### src/rtl/spi_ram_pkg.sv
// Shared command codes and FSM state encoding for the SPI RAM command sequencer.
package spi_ram_pkg;

    localparam logic [1:0] CMD_WR_ADDR = 2'b00;
    localparam logic [1:0] CMD_WR_DATA = 2'b01;
    localparam logic [1:0] CMD_RD_ADDR = 2'b10;
    localparam logic [1:0] CMD_RD_DATA = 2'b11;

    typedef enum logic [1:0] {
        ST_IDLE  = 2'd0,
        ST_WRITE = 2'd1,
        ST_READ  = 2'd2,
        ST_RESP  = 2'd3
    } state_t;

endpackage

### src/rtl/spi_ram_ctrl.sv
// Command sequencer between the SPI slave and a negedge-write register file.
// Define SPI_RAM_ADDR_AUTO_INC_EN to post-increment addresses after each write/read.
module spi_ram_ctrl
    import spi_ram_pkg::*;
#(
    parameter int DATA_WIDTH   = 8,
    parameter int ADDRESS_SIZE = 8
) (
    input  logic                    i_clk,
    input  logic                    i_rst,
    input  logic                    i_rx_valid,
    input  logic [DATA_WIDTH+1:0]   i_rx_data,
    output logic [ADDRESS_SIZE-1:0] o_mem_address,
    output logic [DATA_WIDTH-1:0]   o_mem_data,
    output logic                    o_mem_wr_en,
    input  logic [DATA_WIDTH-1:0]   i_mem_data,
    output logic [DATA_WIDTH-1:0]   o_tx_data,
    output logic                    o_tx_valid,
    output logic                    o_busy,
    output logic                    o_err
);

    state_t                  state;
    logic [ADDRESS_SIZE-1:0] wr_addr_q;
    logic [ADDRESS_SIZE-1:0] rd_addr_q;
    logic                    rd_addr_vld;

    logic [1:0]              cmd;
    logic [DATA_WIDTH-1:0]   payload;
    logic [ADDRESS_SIZE-1:0] addr_in;

    assign cmd     = i_rx_data[DATA_WIDTH+1:DATA_WIDTH];
    assign payload = i_rx_data[DATA_WIDTH-1:0];
    assign addr_in = payload[ADDRESS_SIZE-1:0];

`ifdef SPI_RAM_ADDR_AUTO_INC_EN
    logic [ADDRESS_SIZE-1:0] wr_addr_next;
    logic [ADDRESS_SIZE-1:0] rd_addr_next;

    // Natural overflow of the address width gives the max -> 0 wrap.
    assign wr_addr_next = wr_addr_q + 1'b1;
    assign rd_addr_next = rd_addr_q + 1'b1;
`endif

    // o_mem_data doubles as the write-data register; it is only consumed while wr_en is high.
    always_ff @(posedge i_clk or posedge i_rst) begin
        if (i_rst) begin
            state         <= ST_IDLE;
            wr_addr_q     <= '0;
            rd_addr_q     <= '0;
            rd_addr_vld   <= 1'b0;
            o_mem_address <= '0;
            o_mem_data    <= '0;
            o_mem_wr_en   <= 1'b0;
            o_tx_data     <= '0;
            o_tx_valid    <= 1'b0;
            o_busy        <= 1'b0;
            o_err         <= 1'b0;
        end else begin
            o_err <= 1'b0;
            case (state)
                ST_IDLE: begin
                    if (i_rx_valid) begin
                        case (cmd)
                            CMD_WR_ADDR: begin
                                wr_addr_q     <= addr_in;
                                o_mem_address <= addr_in;
                            end
                            CMD_WR_DATA: begin
                                o_mem_data  <= payload;
                                o_mem_wr_en <= 1'b1;
                                o_busy      <= 1'b1;
                                state       <= ST_WRITE;
                            end
                            CMD_RD_ADDR: begin
                                rd_addr_q   <= addr_in;
                                rd_addr_vld <= 1'b1;
                            end
                            default: begin
                                if (rd_addr_vld) begin
                                    o_mem_address <= rd_addr_q;
                                    o_busy        <= 1'b1;
                                    state         <= ST_READ;
                                end else begin
                                    o_err <= 1'b1;
                                end
                            end
                        endcase
                    end
                end
                ST_WRITE: begin
                    o_mem_wr_en <= 1'b0;
                    o_busy      <= 1'b0;
                    state       <= ST_IDLE;
`ifdef SPI_RAM_ADDR_AUTO_INC_EN
                    wr_addr_q     <= wr_addr_next;
                    o_mem_address <= wr_addr_next;
`endif
                end
                ST_READ: begin
                    o_tx_data     <= i_mem_data;
                    o_tx_valid    <= 1'b1;
                    o_mem_address <= wr_addr_q;
                    state         <= ST_RESP;
`ifdef SPI_RAM_ADDR_AUTO_INC_EN
                    rd_addr_q <= rd_addr_next;
`endif
                end
                ST_RESP: begin
                    o_tx_valid <= 1'b0;
                    o_busy     <= 1'b0;
                    state      <= ST_IDLE;
                end
                default: state <= ST_IDLE;
            endcase
            // Frames arriving mid-operation are dropped and flagged.
            if (state != ST_IDLE && i_rx_valid)
                o_err <= 1'b1;
        end
    end

endmodule

### config.mk
export PLATFORM = ihp-sg13g2
export DESIGN_NAME = spi_ram_ctrl
export DESIGN_NICKNAME = d
export VERILOG_FILES = /design/src/rtl/spi_ram_pkg.sv /design/src/rtl/spi_ram_ctrl.sv
export SDC_FILE = /design/constraint.sdc
export NUM_CORES = 1
export LEC_CHECK = 0
export ABC_AREA = 1
export BUFFER_PORTS_ARGS = -buffer_cell sg13g2_buf_2
export CAP_MARGIN = 20
export CORE_AREA = 20 20 127 98
export DETAILED_ROUTE_END_ITERATION = 16
export DIE_AREA = 0 0 147 118
export PLACE_DENSITY_LB_ADDON = 0.12
export SLEW_MARGIN = 20
export SYNTH_ARGS = -nofsm -noshare
export SYNTH_HDL_FRONTEND = slang
export SYNTH_SLANG_ARGS = --single-unit
### constraint.sdc
create_clock -name i_clk -period 1.1 [get_ports i_clk]
set_input_delay 0.165 -clock i_clk [delete_from_list [all_inputs] [get_ports i_clk]]
set_output_delay 0.165 -clock i_clk [all_outputs]
set_load 0.01 [all_outputs]
Yosys cells after proc, flatten, opt, wreduce, memory -nomap -nowiden

Cells that the tools add are included.
Widths: inputs -> output; s select.

Output and inout port bits: 28
Bits of input ports: 21
Word-level logic and storage cells: 62
Register bits after elaboration: 47

Mux-type cells: 21
Equal/unequal tests: 11
Reduce and logical (&&, ||, !) cells: 19

Operator list:

| kind               | count |
|---|---|
| $pmux 8 s2         | 2 |
| $mux 8             | 2 |
| $reduce_and 3->1   | 5 |
| $reduce_bool 2->1  | 5 |
| $mux 1             | 9 |
| $pmux 1 s2         | 4 |
| $reduce_and 4->1   | 2 |
| $eq 2x2->1 const B | 3 |
| $ne 2x2->1 const B | 3 |
| $ne 3x2->1 const B | 2 |
| $pmux 2 s3         | 1 |
| $reduce_or 2->1    | 3 |
| $eq 2x1->1 const B | 2 |
| $logic_not 2->1    | 2 |
| $mux 2             | 2 |
| $pmux 2 s2         | 1 |
| $reduce_or 3->1    | 1 |
| $ne 2x1->1 const B | 1 |
| $logic_and 1x1->1  | 1 |

Longest topological paths before layout

Gate-level depths: netlist (run 1).

Depth after elaboration: 6
Depth in mapped cells: 7

Least setup slack after synthesis (run 1)

OpenSTA, ideal clock, no wires.

Kind: flip-flop to flip-flop
Start: reg state[0]
End: reg rd_addr_q[0]
Data arrival time: 690 ps
Required time: 974 ps
Stages on the path, launching flop included: 7
Path slack: 284 ps
Library setup time: 126 ps
Period minus slack after synthesis: 816 ps
Path through: dfrbpq_1 inv_4 nand2_2 nor2_2 nand2_2 buf_8 o21ai_1

Longest elaborated chain between the ends: 2

RTL lines:

| element                    | RTL line           | source |
|---|---|---|
| start: declaration         | spi_ram_ctrl.sv:23 | `state_t state;` |
| start signal: assignment   | spi_ram_ctrl.sv:48 | `state <= ST_IDLE;` |
| start signal: assignment   | spi_ram_ctrl.sv:73 | `state <= ST_WRITE;` |
| start signal: assignment   | spi_ram_ctrl.sv:83 | `state <= ST_READ;` |
| $logic_not 2->1            | spi_ram_ctrl.sv:61 | `case (state)` |
| $reduce_and 3->1 (no line) | --                 |  |
| end signal: assignment     | spi_ram_ctrl.sv:76 | `rd_addr_q <= addr_in;` |
| end: declaration           | spi_ram_ctrl.sv:25 | `logic [ADDRESS_SIZE-1:0] rd_addr_q;` |

Every way passes these cells.
A chain may end at the register's enable or synchronous reset.

Worst setup path after layout (run 1)

Start: reg state[0]
End: reg wr_addr_q[0]

Longest elaborated chain between the ends: 2

RTL lines:

| element                    | RTL line           | source |
|---|---|---|
| $logic_not 2->1            | spi_ram_ctrl.sv:61 |  |
| $reduce_and 3->1 (no line) | --                 |  |
| end signal: assignment     | spi_ram_ctrl.sv:66 | `wr_addr_q <= addr_in;` |
| end: declaration           | spi_ram_ctrl.sv:24 | `logic [ADDRESS_SIZE-1:0] wr_addr_q;` |

Every way passes these cells.

==> results of run 1 <==
how the worst max path moves through the flow:
stage	startpoint	to	slack, ns	cells past startpoint
6_report	state[0]	wr_addr_q[0]	0.15	6
5_1_grt	state[0]	wr_addr_q[0]	0.05	6
4_1_cts	state[0]	wr_addr_q[0]	0.14	6
3_5_place_dp	state[0]	wr_addr_q[0]	0.16	6
3_3_place_gp	i_rx_data[9]	o_mem_address[7]	0.19	8
2_1_floorplan	state[0]	rd_addr_q[0]	0.28	6
area by class of cell:
| cell class | instances | area (µm²) |
|---|---|---|
| clock buffer | 9 | 131 |
| clock inverter | 1 | 5.44 |
| fill | 412 | 3150 |
| inverter | 26 | 151 |
| multi-input combinational | 147 | 1290 |
| sequential | 47 | 2300 |
| timing repair buffer | 71 | 622 |
cell families after synthesis:
logic type / count (synthesis) / share of synthesized area
buffers and inverters: 31 / 0.0571
multiplexers: 8 / 0.0381
flip-flops: 47 / 0.604
AO/OA/AOI/OAI: 31 / 0.0761
AND/OR/NAND/NOR: 108 / 0.225
metal layers:
layer | wire length [µm] | GRT usage | vias to the layer above
Metal5 | 0 | 0 | -
Metal3 | 3030 | 0.0940 | 2
Metal2 | 3750 | 0.142 | 680
Metal1 | - | - | 911
Metal4 | 8 | 0 | 0
power by group through the flow:
stage / Clock, mW / Sequential (mW) / Combinational, mW
final: 0.648 / 3.67 / 1.58
after global routing: 0.733 / 3.73 / 1.79
after CTS: 0.672 / 3.68 / 1.61
after detailed placement: 0 / 3.70 / 1.62
after global placement: 0 / 3.70 / 1.57
after floorplan: 0 / 3.74 / 0.861
sequential cells by signal, summed over array words and instances (netlist names):
signal	flops
o_tx_valid	1
wr_addr_q	8
o_tx_data	8
o_busy	1
o_mem_address	8
rd_addr_vld	1
o_mem_wr_en	1
o_err	1
o_mem_data	8
rd_addr_q	8
state	2
critical path, delay by kind of cell (launching register included):
| kind | cells | cell delay (ns) |
|---|---|---|
| compound gates | 1 | 0.11 |
| buf+inv | 2 | 0.20 |
| flops | 1 | 0.23 |
| simple gates | 3 | 0.28 |
stage by stage:
step,area (µm²),cells,power (mW),util
6_report,4510,301,5.90,0.589
5_1_grt,4510,301,6.25,0.589
4_1_cts,4510,301,5.96,0.589
3_5_place_dp,4370,291,5.32,0.571
3_3_place_gp,4370,291,5.27,0.571
2_1_floorplan,3820,225,4.60,-
cell usage after synthesis:
cell,number,area [µm²]
nand2_1,76,552
dfrbpq_1,47,2300
o21ai_1,25,227
inv_1,24,131
nand3_1,19,172
mux2_1,8,145
nand2_2,7,76.2
nor2_2,4,43.5
a21oi_1,3,27.2
a21o_1,2,25.4
buf_4,2,29.0
nor2_1,2,14.5
a22oi_1,1,10.8
buf_1,1,7.26
buf_2,1,9.07
buf_8,1,23.6
inv_2,1,7.26
inv_4,1,10.9
==> impl_metrics.env, run 1 <==
export IMPL_slew_viol_final=0
export IMPL_syn_nets=246
export IMPL_h_tree_depth=3
export IMPL_cts_sinks=47
export IMPL_seq_power_share=0.622
export IMPL_finalClockSkew_ns=0.00348
export IMPL_min_path_cells=3
export IMPL_num_antenna_cells=0
export IMPL_rsz0062_at_grt="false"
export IMPL_syn_to_final_growth_pct=18.1
export IMPL_required_ns=1.19
export IMPL_hp_class="input port to flop"
export IMPL_cp_max_fo=8
export IMPL_layout_common_cells="nand2_1, buf_2, dfrbpq_1"
export IMPL_grt_pass1_wl_um=11100
export IMPL_coreArea_mm2=0.00765
export IMPL_antenna_found_initial=0
export IMPL_netSwitchingPower_mw=1.43
export IMPL_worst_setup_path_start_kind="flop"
export IMPL_drtIter0Drc=50
export IMPL_tap_cells=0
export IMPL_layout_min_cycle_time_ns=0.950
export IMPL_cts_made_buffers=9
export IMPL_firstDrtPassIters=4
export IMPL_max_cap_violations=0
export IMPL_wl_per_cell_um=22.5
export IMPL_ys_ff_latch=47
export IMPL_final_common_cell="nand2_1"
export IMPL_yosysWarnings=1
export IMPL_vias=1593
export IMPL_grt_usage=0.0575
export IMPL_ctsHoldBuffers=0
export IMPL_ys_types=18
export IMPL_dp_hpwl_um=5450
export IMPL_port_buffers=48
export IMPL_post_route_period_util=0.864
export IMPL_power_density_mw_per_mm2=1310
export IMPL_gp_congestion=0.492
export IMPL_worst_path_largest_cell_delay_ns=0.23
export IMPL_vias_per_cell=5.29
export IMPL_ys_seq_area_frac=0.604
export IMPL_cpMaxStageDelayCell="dfrbpq_1"
export IMPL_grt_ovfl_total=0
export IMPL_syn_inst=225
export IMPL_hold_slack_ns=0.109
export IMPL_power_internal_mw=4.46
export IMPL_regToRegEndpoint="wr_addr_q[0]"
export IMPL_grt_max_degree=9
export IMPL_hold_viol_final=0
export IMPL_fmax_mhz=1050
export IMPL_crit_arrival_ns=1.04
export IMPL_comb_power_share=0.268
export IMPL_dp_slack_ns=0.156
export IMPL_start_util=0.498
export IMPL_hold_end="o_err"
export IMPL_endpoint_kind="flop"
export IMPL_r2r_start="state[0]"
export IMPL_clkTransAtPathRegs_ns=0.04
export IMPL_ant_nets=0
export IMPL_cts_setup_buffers=0
export IMPL_clk_latency_ns=0.23
export IMPL_status="finished clean"
export IMPL_crit_top_cell="nand2_2"
export IMPL_grt_pass1_vias=1706
export IMPL_ir_worst_vdd_v=0.0108
export IMPL_die_h_um=118
export IMPL_syn_area_per_cell_um2=17.0
export IMPL_layout_drive_gt1_share=0.262
export IMPL_setup_viol=0
export IMPL_worstPathCellList="inv_4 > nand2_2 > nor2_2 > nand2_2 > buf_1 > o21ai_1"
export IMPL_synth_area_mm2=0.00381
export IMPL_worstHoldStart="i_rx_valid"
export IMPL_design_portCount=49
export IMPL_root_buffer="buf_4"
export IMPL_tns_ns=0
export IMPL_drv_fanout=0
export IMPL_worst_pin_slew_ns=0.224
export IMPL_max_slew_margin_rel=0.911
export IMPL_critPathKind="flop to flop"
export IMPL_rrSetupSlack_ns=0.15
export IMPL_p_sw_frac=0.243
export IMPL_cts_tree="built"
export IMPL_drt_total_wl_um=6780
export IMPL_fin_nets=323
export IMPL_drc=0
export IMPL_die_area_mm2=0.0173
export IMPL_cts_resized=0
export IMPL_clock_path_buffers=2
export IMPL_row_count=19
export IMPL_setup_ws_ns=0.150
export IMPL_p_leak_nw=222
export IMPL_ff2ff_path_depth=6
export IMPL_power_share_clock=0.110
export IMPL_die_x_um=147
Power figures use the tool's default switching activity.
==> inputs of run 2 (changes only) <==
--- a/config.mk
+++ b/config.mk
@@ -11,7 +11,7 @@
 export CORE_AREA = 20 20 127 98
 export DETAILED_ROUTE_END_ITERATION = 16
 export DIE_AREA = 0 0 147 118
-export PLACE_DENSITY_LB_ADDON = 0.12
+export PLACE_DENSITY = 0.81
 export SLEW_MARGIN = 20
 export SYNTH_ARGS = -nofsm -noshare
 export SYNTH_HDL_FRONTEND = slang
==> impl_metrics.env, run 2 (synthesis results as in run 1) <==
export IMPL_p_total_mw=5.89
export IMPL_coreArea_mm2=0.00765
export IMPL_root_buffer="buf_4"
export IMPL_clkTransAtPathRegs_ns=0.04
export IMPL_power_density_mw_per_mm2=1310
export IMPL_setup_ws_ns=0.127
export IMPL_worst_setup_path_start_kind="flop"
export IMPL_post_route_period_util=0.884
export IMPL_cts_resized=0
export IMPL_grt_pass1_vias=1775
export IMPL_vias=1603
export IMPL_drc=0
export IMPL_syn_to_final_growth_pct=18.2
export IMPL_min_path_cells=3
export IMPL_r2r_start="state[0]"
export IMPL_rrSetupSlack_ns=0.13
export IMPL_worst_pin_slew_ns=0.224
export IMPL_cp_max_fo=8
export IMPL_finalClockSkew_ns=0.00329
export IMPL_ff2ff_path_depth=6
export IMPL_regToRegEndpoint="o_mem_data[1]"
export IMPL_fin_nets=323
export IMPL_hp_class="input port to flop"
export IMPL_final_common_cell="nand2_1"
export IMPL_status="finished clean"
export IMPL_dp_hpwl_um=5490
export IMPL_slew_viol_final=0
export IMPL_endpoint_kind="flop"
export IMPL_grt_ovfl_total=0
export IMPL_die_x_um=147
export IMPL_cts_setup_buffers=0
export IMPL_wl_per_cell_um=22.8
export IMPL_vias_per_cell=5.33
export IMPL_crit_arrival_ns=1.07
export IMPL_dp_slack_ns=0.129
export IMPL_final_cells=301
export IMPL_firstDrtPassIters=4
export IMPL_die_area_mm2=0.0173
export IMPL_drt_total_wl_um=6860
export IMPL_worst_path_largest_cell_delay_ns=0.22
export IMPL_antenna_found_initial=0
export IMPL_design_portCount=49
export IMPL_power_internal_mw=4.44
export IMPL_ctsHoldBuffers=0
export IMPL_port_buffers=48
export IMPL_seq_power_share=0.622
export IMPL_finalCoreUtilization=0.589
export IMPL_start_util=0.498
export IMPL_layout_common_cells="nand2_1, buf_2, dfrbpq_1"
export IMPL_cts_made_buffers=9
export IMPL_worstHoldStart="i_rx_valid"
export IMPL_cpMaxStageDelayCell="dfrbpq_1"
export IMPL_drtIter0Drc=49
export IMPL_netSwitchingPower_mw=1.45
export IMPL_drv_fanout=0
export IMPL_max_slew_margin_rel=0.910
export IMPL_ant_nets=0
export IMPL_layout_drive_gt1_share=0.256
export IMPL_power_share_clock=0.113
export IMPL_gp_congestion=0.528
export IMPL_row_count=19
export IMPL_max_cap_violations=0
export IMPL_grt_pass1_wl_um=10900
export IMPL_fmax_mhz=1030
export IMPL_die_h_um=118
export IMPL_required_ns=1.20
export IMPL_worstPathCellList="inv_4 > nand2_2 > nor2_2 > nand2_2 > buf_1 > o21ai_1"
export IMPL_clk_latency_ns=0.23
export IMPL_grt_usage=0.0563
export IMPL_ir_worst_vdd_v=0.0164
export IMPL_grt_max_degree=9
export IMPL_layout_min_cycle_time_ns=0.973
export IMPL_dp_cells=291
export IMPL_critPathKind="flop to flop"
export IMPL_comb_power_share=0.265
export IMPL_tap_cells=0
export IMPL_hold_end="o_err"
export IMPL_p_sw_frac=0.245
export IMPL_clock_path_buffers=2
export IMPL_h_tree_depth=3
export IMPL_cts_sinks=47
export IMPL_p_leak_nw=220
export IMPL_hold_viol_final=0
export IMPL_crit_top_cell="nand2_2"
export IMPL_setup_viol=0
export IMPL_rsz0062_at_grt="false"
export IMPL_num_antenna_cells=0
export IMPL_tns_ns=0
export IMPL_cts_tree="built"
-- run 2: changes by cell type in the layout (fill, tap and decap cells not counted) --
cell / previous run / this run
buf_2: 55 / 52
buf_4: 10 / 11
buf_1: 15 / 17
-- run 2: power groups by stage --
| stage | clock, mW | combinational [mW] | sequential [mW] |
|---|---|---|---|
| 2_1_floorplan | 0 | 0.861 | 3.74 |
| 3_3_place_gp | 0 | 1.54 | 3.68 |
| 3_5_place_dp | 0 | 1.60 | 3.69 |
| 4_1_cts | 0.678 | 1.61 | 3.67 |
| 5_1_grt | 0.731 | 1.76 | 3.72 |
| 6_report | 0.666 | 1.56 | 3.66 |
-- run 2: through the flow --
| step | hold slack (ns) | instance area (µm²) |
|---|---|---|
| finish | 0.0977 | 4510 |
| global route | 0.0857 | 4510 |
| CTS | 0.0919 | 4510 |
| detailed placement | 0.280 | 4370 |
| global placement | 0.278 | 4370 |
| floorplan | 0.244 | 3820 |
-- run 2: layout make-up --
| type | count | area (µm²) |
|---|---|---|
| timing repair buffer | 71 | 624 |
| sequential | 47 | 2300 |
| fill | 416 | 3150 |
| clock inverter | 1 | 5.44 |
| inverter | 26 | 151 |
| multi-input combinational | 147 | 1290 |
| clock buffer | 9 | 131 |
-- run 2: layer usage --
metal | track usage | routed length (µm) | up-vias
Metal5 | 0 | 0 | -
Metal4 | 0 | 100 | 0
Metal3 | 0.0984 | 3180 | 20
Metal2 | 0.130 | 3570 | 679
Metal1 | - | - | 904
-- run 2: critical path: cells and delay by family (launching register included) --
family	cells	cell delay [ns]
flops	1	0.22
simple gates	3	0.31
buf+inv	2	0.21
compound gates	1	0.10
-- run 2: how the worst max path moves through the flow --
stage | from | to | slack, ns
6_report | state[0] | o_mem_data[1] | 0.13
5_1_grt | state[0] | o_mem_data[0] | 0.06
4_1_cts | state[0] | o_mem_data[1] | 0.13
3_5_place_dp | i_rx_valid | o_mem_data[0] | 0.13
3_3_place_gp | i_rx_valid | o_mem_data[1] | 0.17
2_1_floorplan | state[0] | rd_addr_q[0] | 0.28
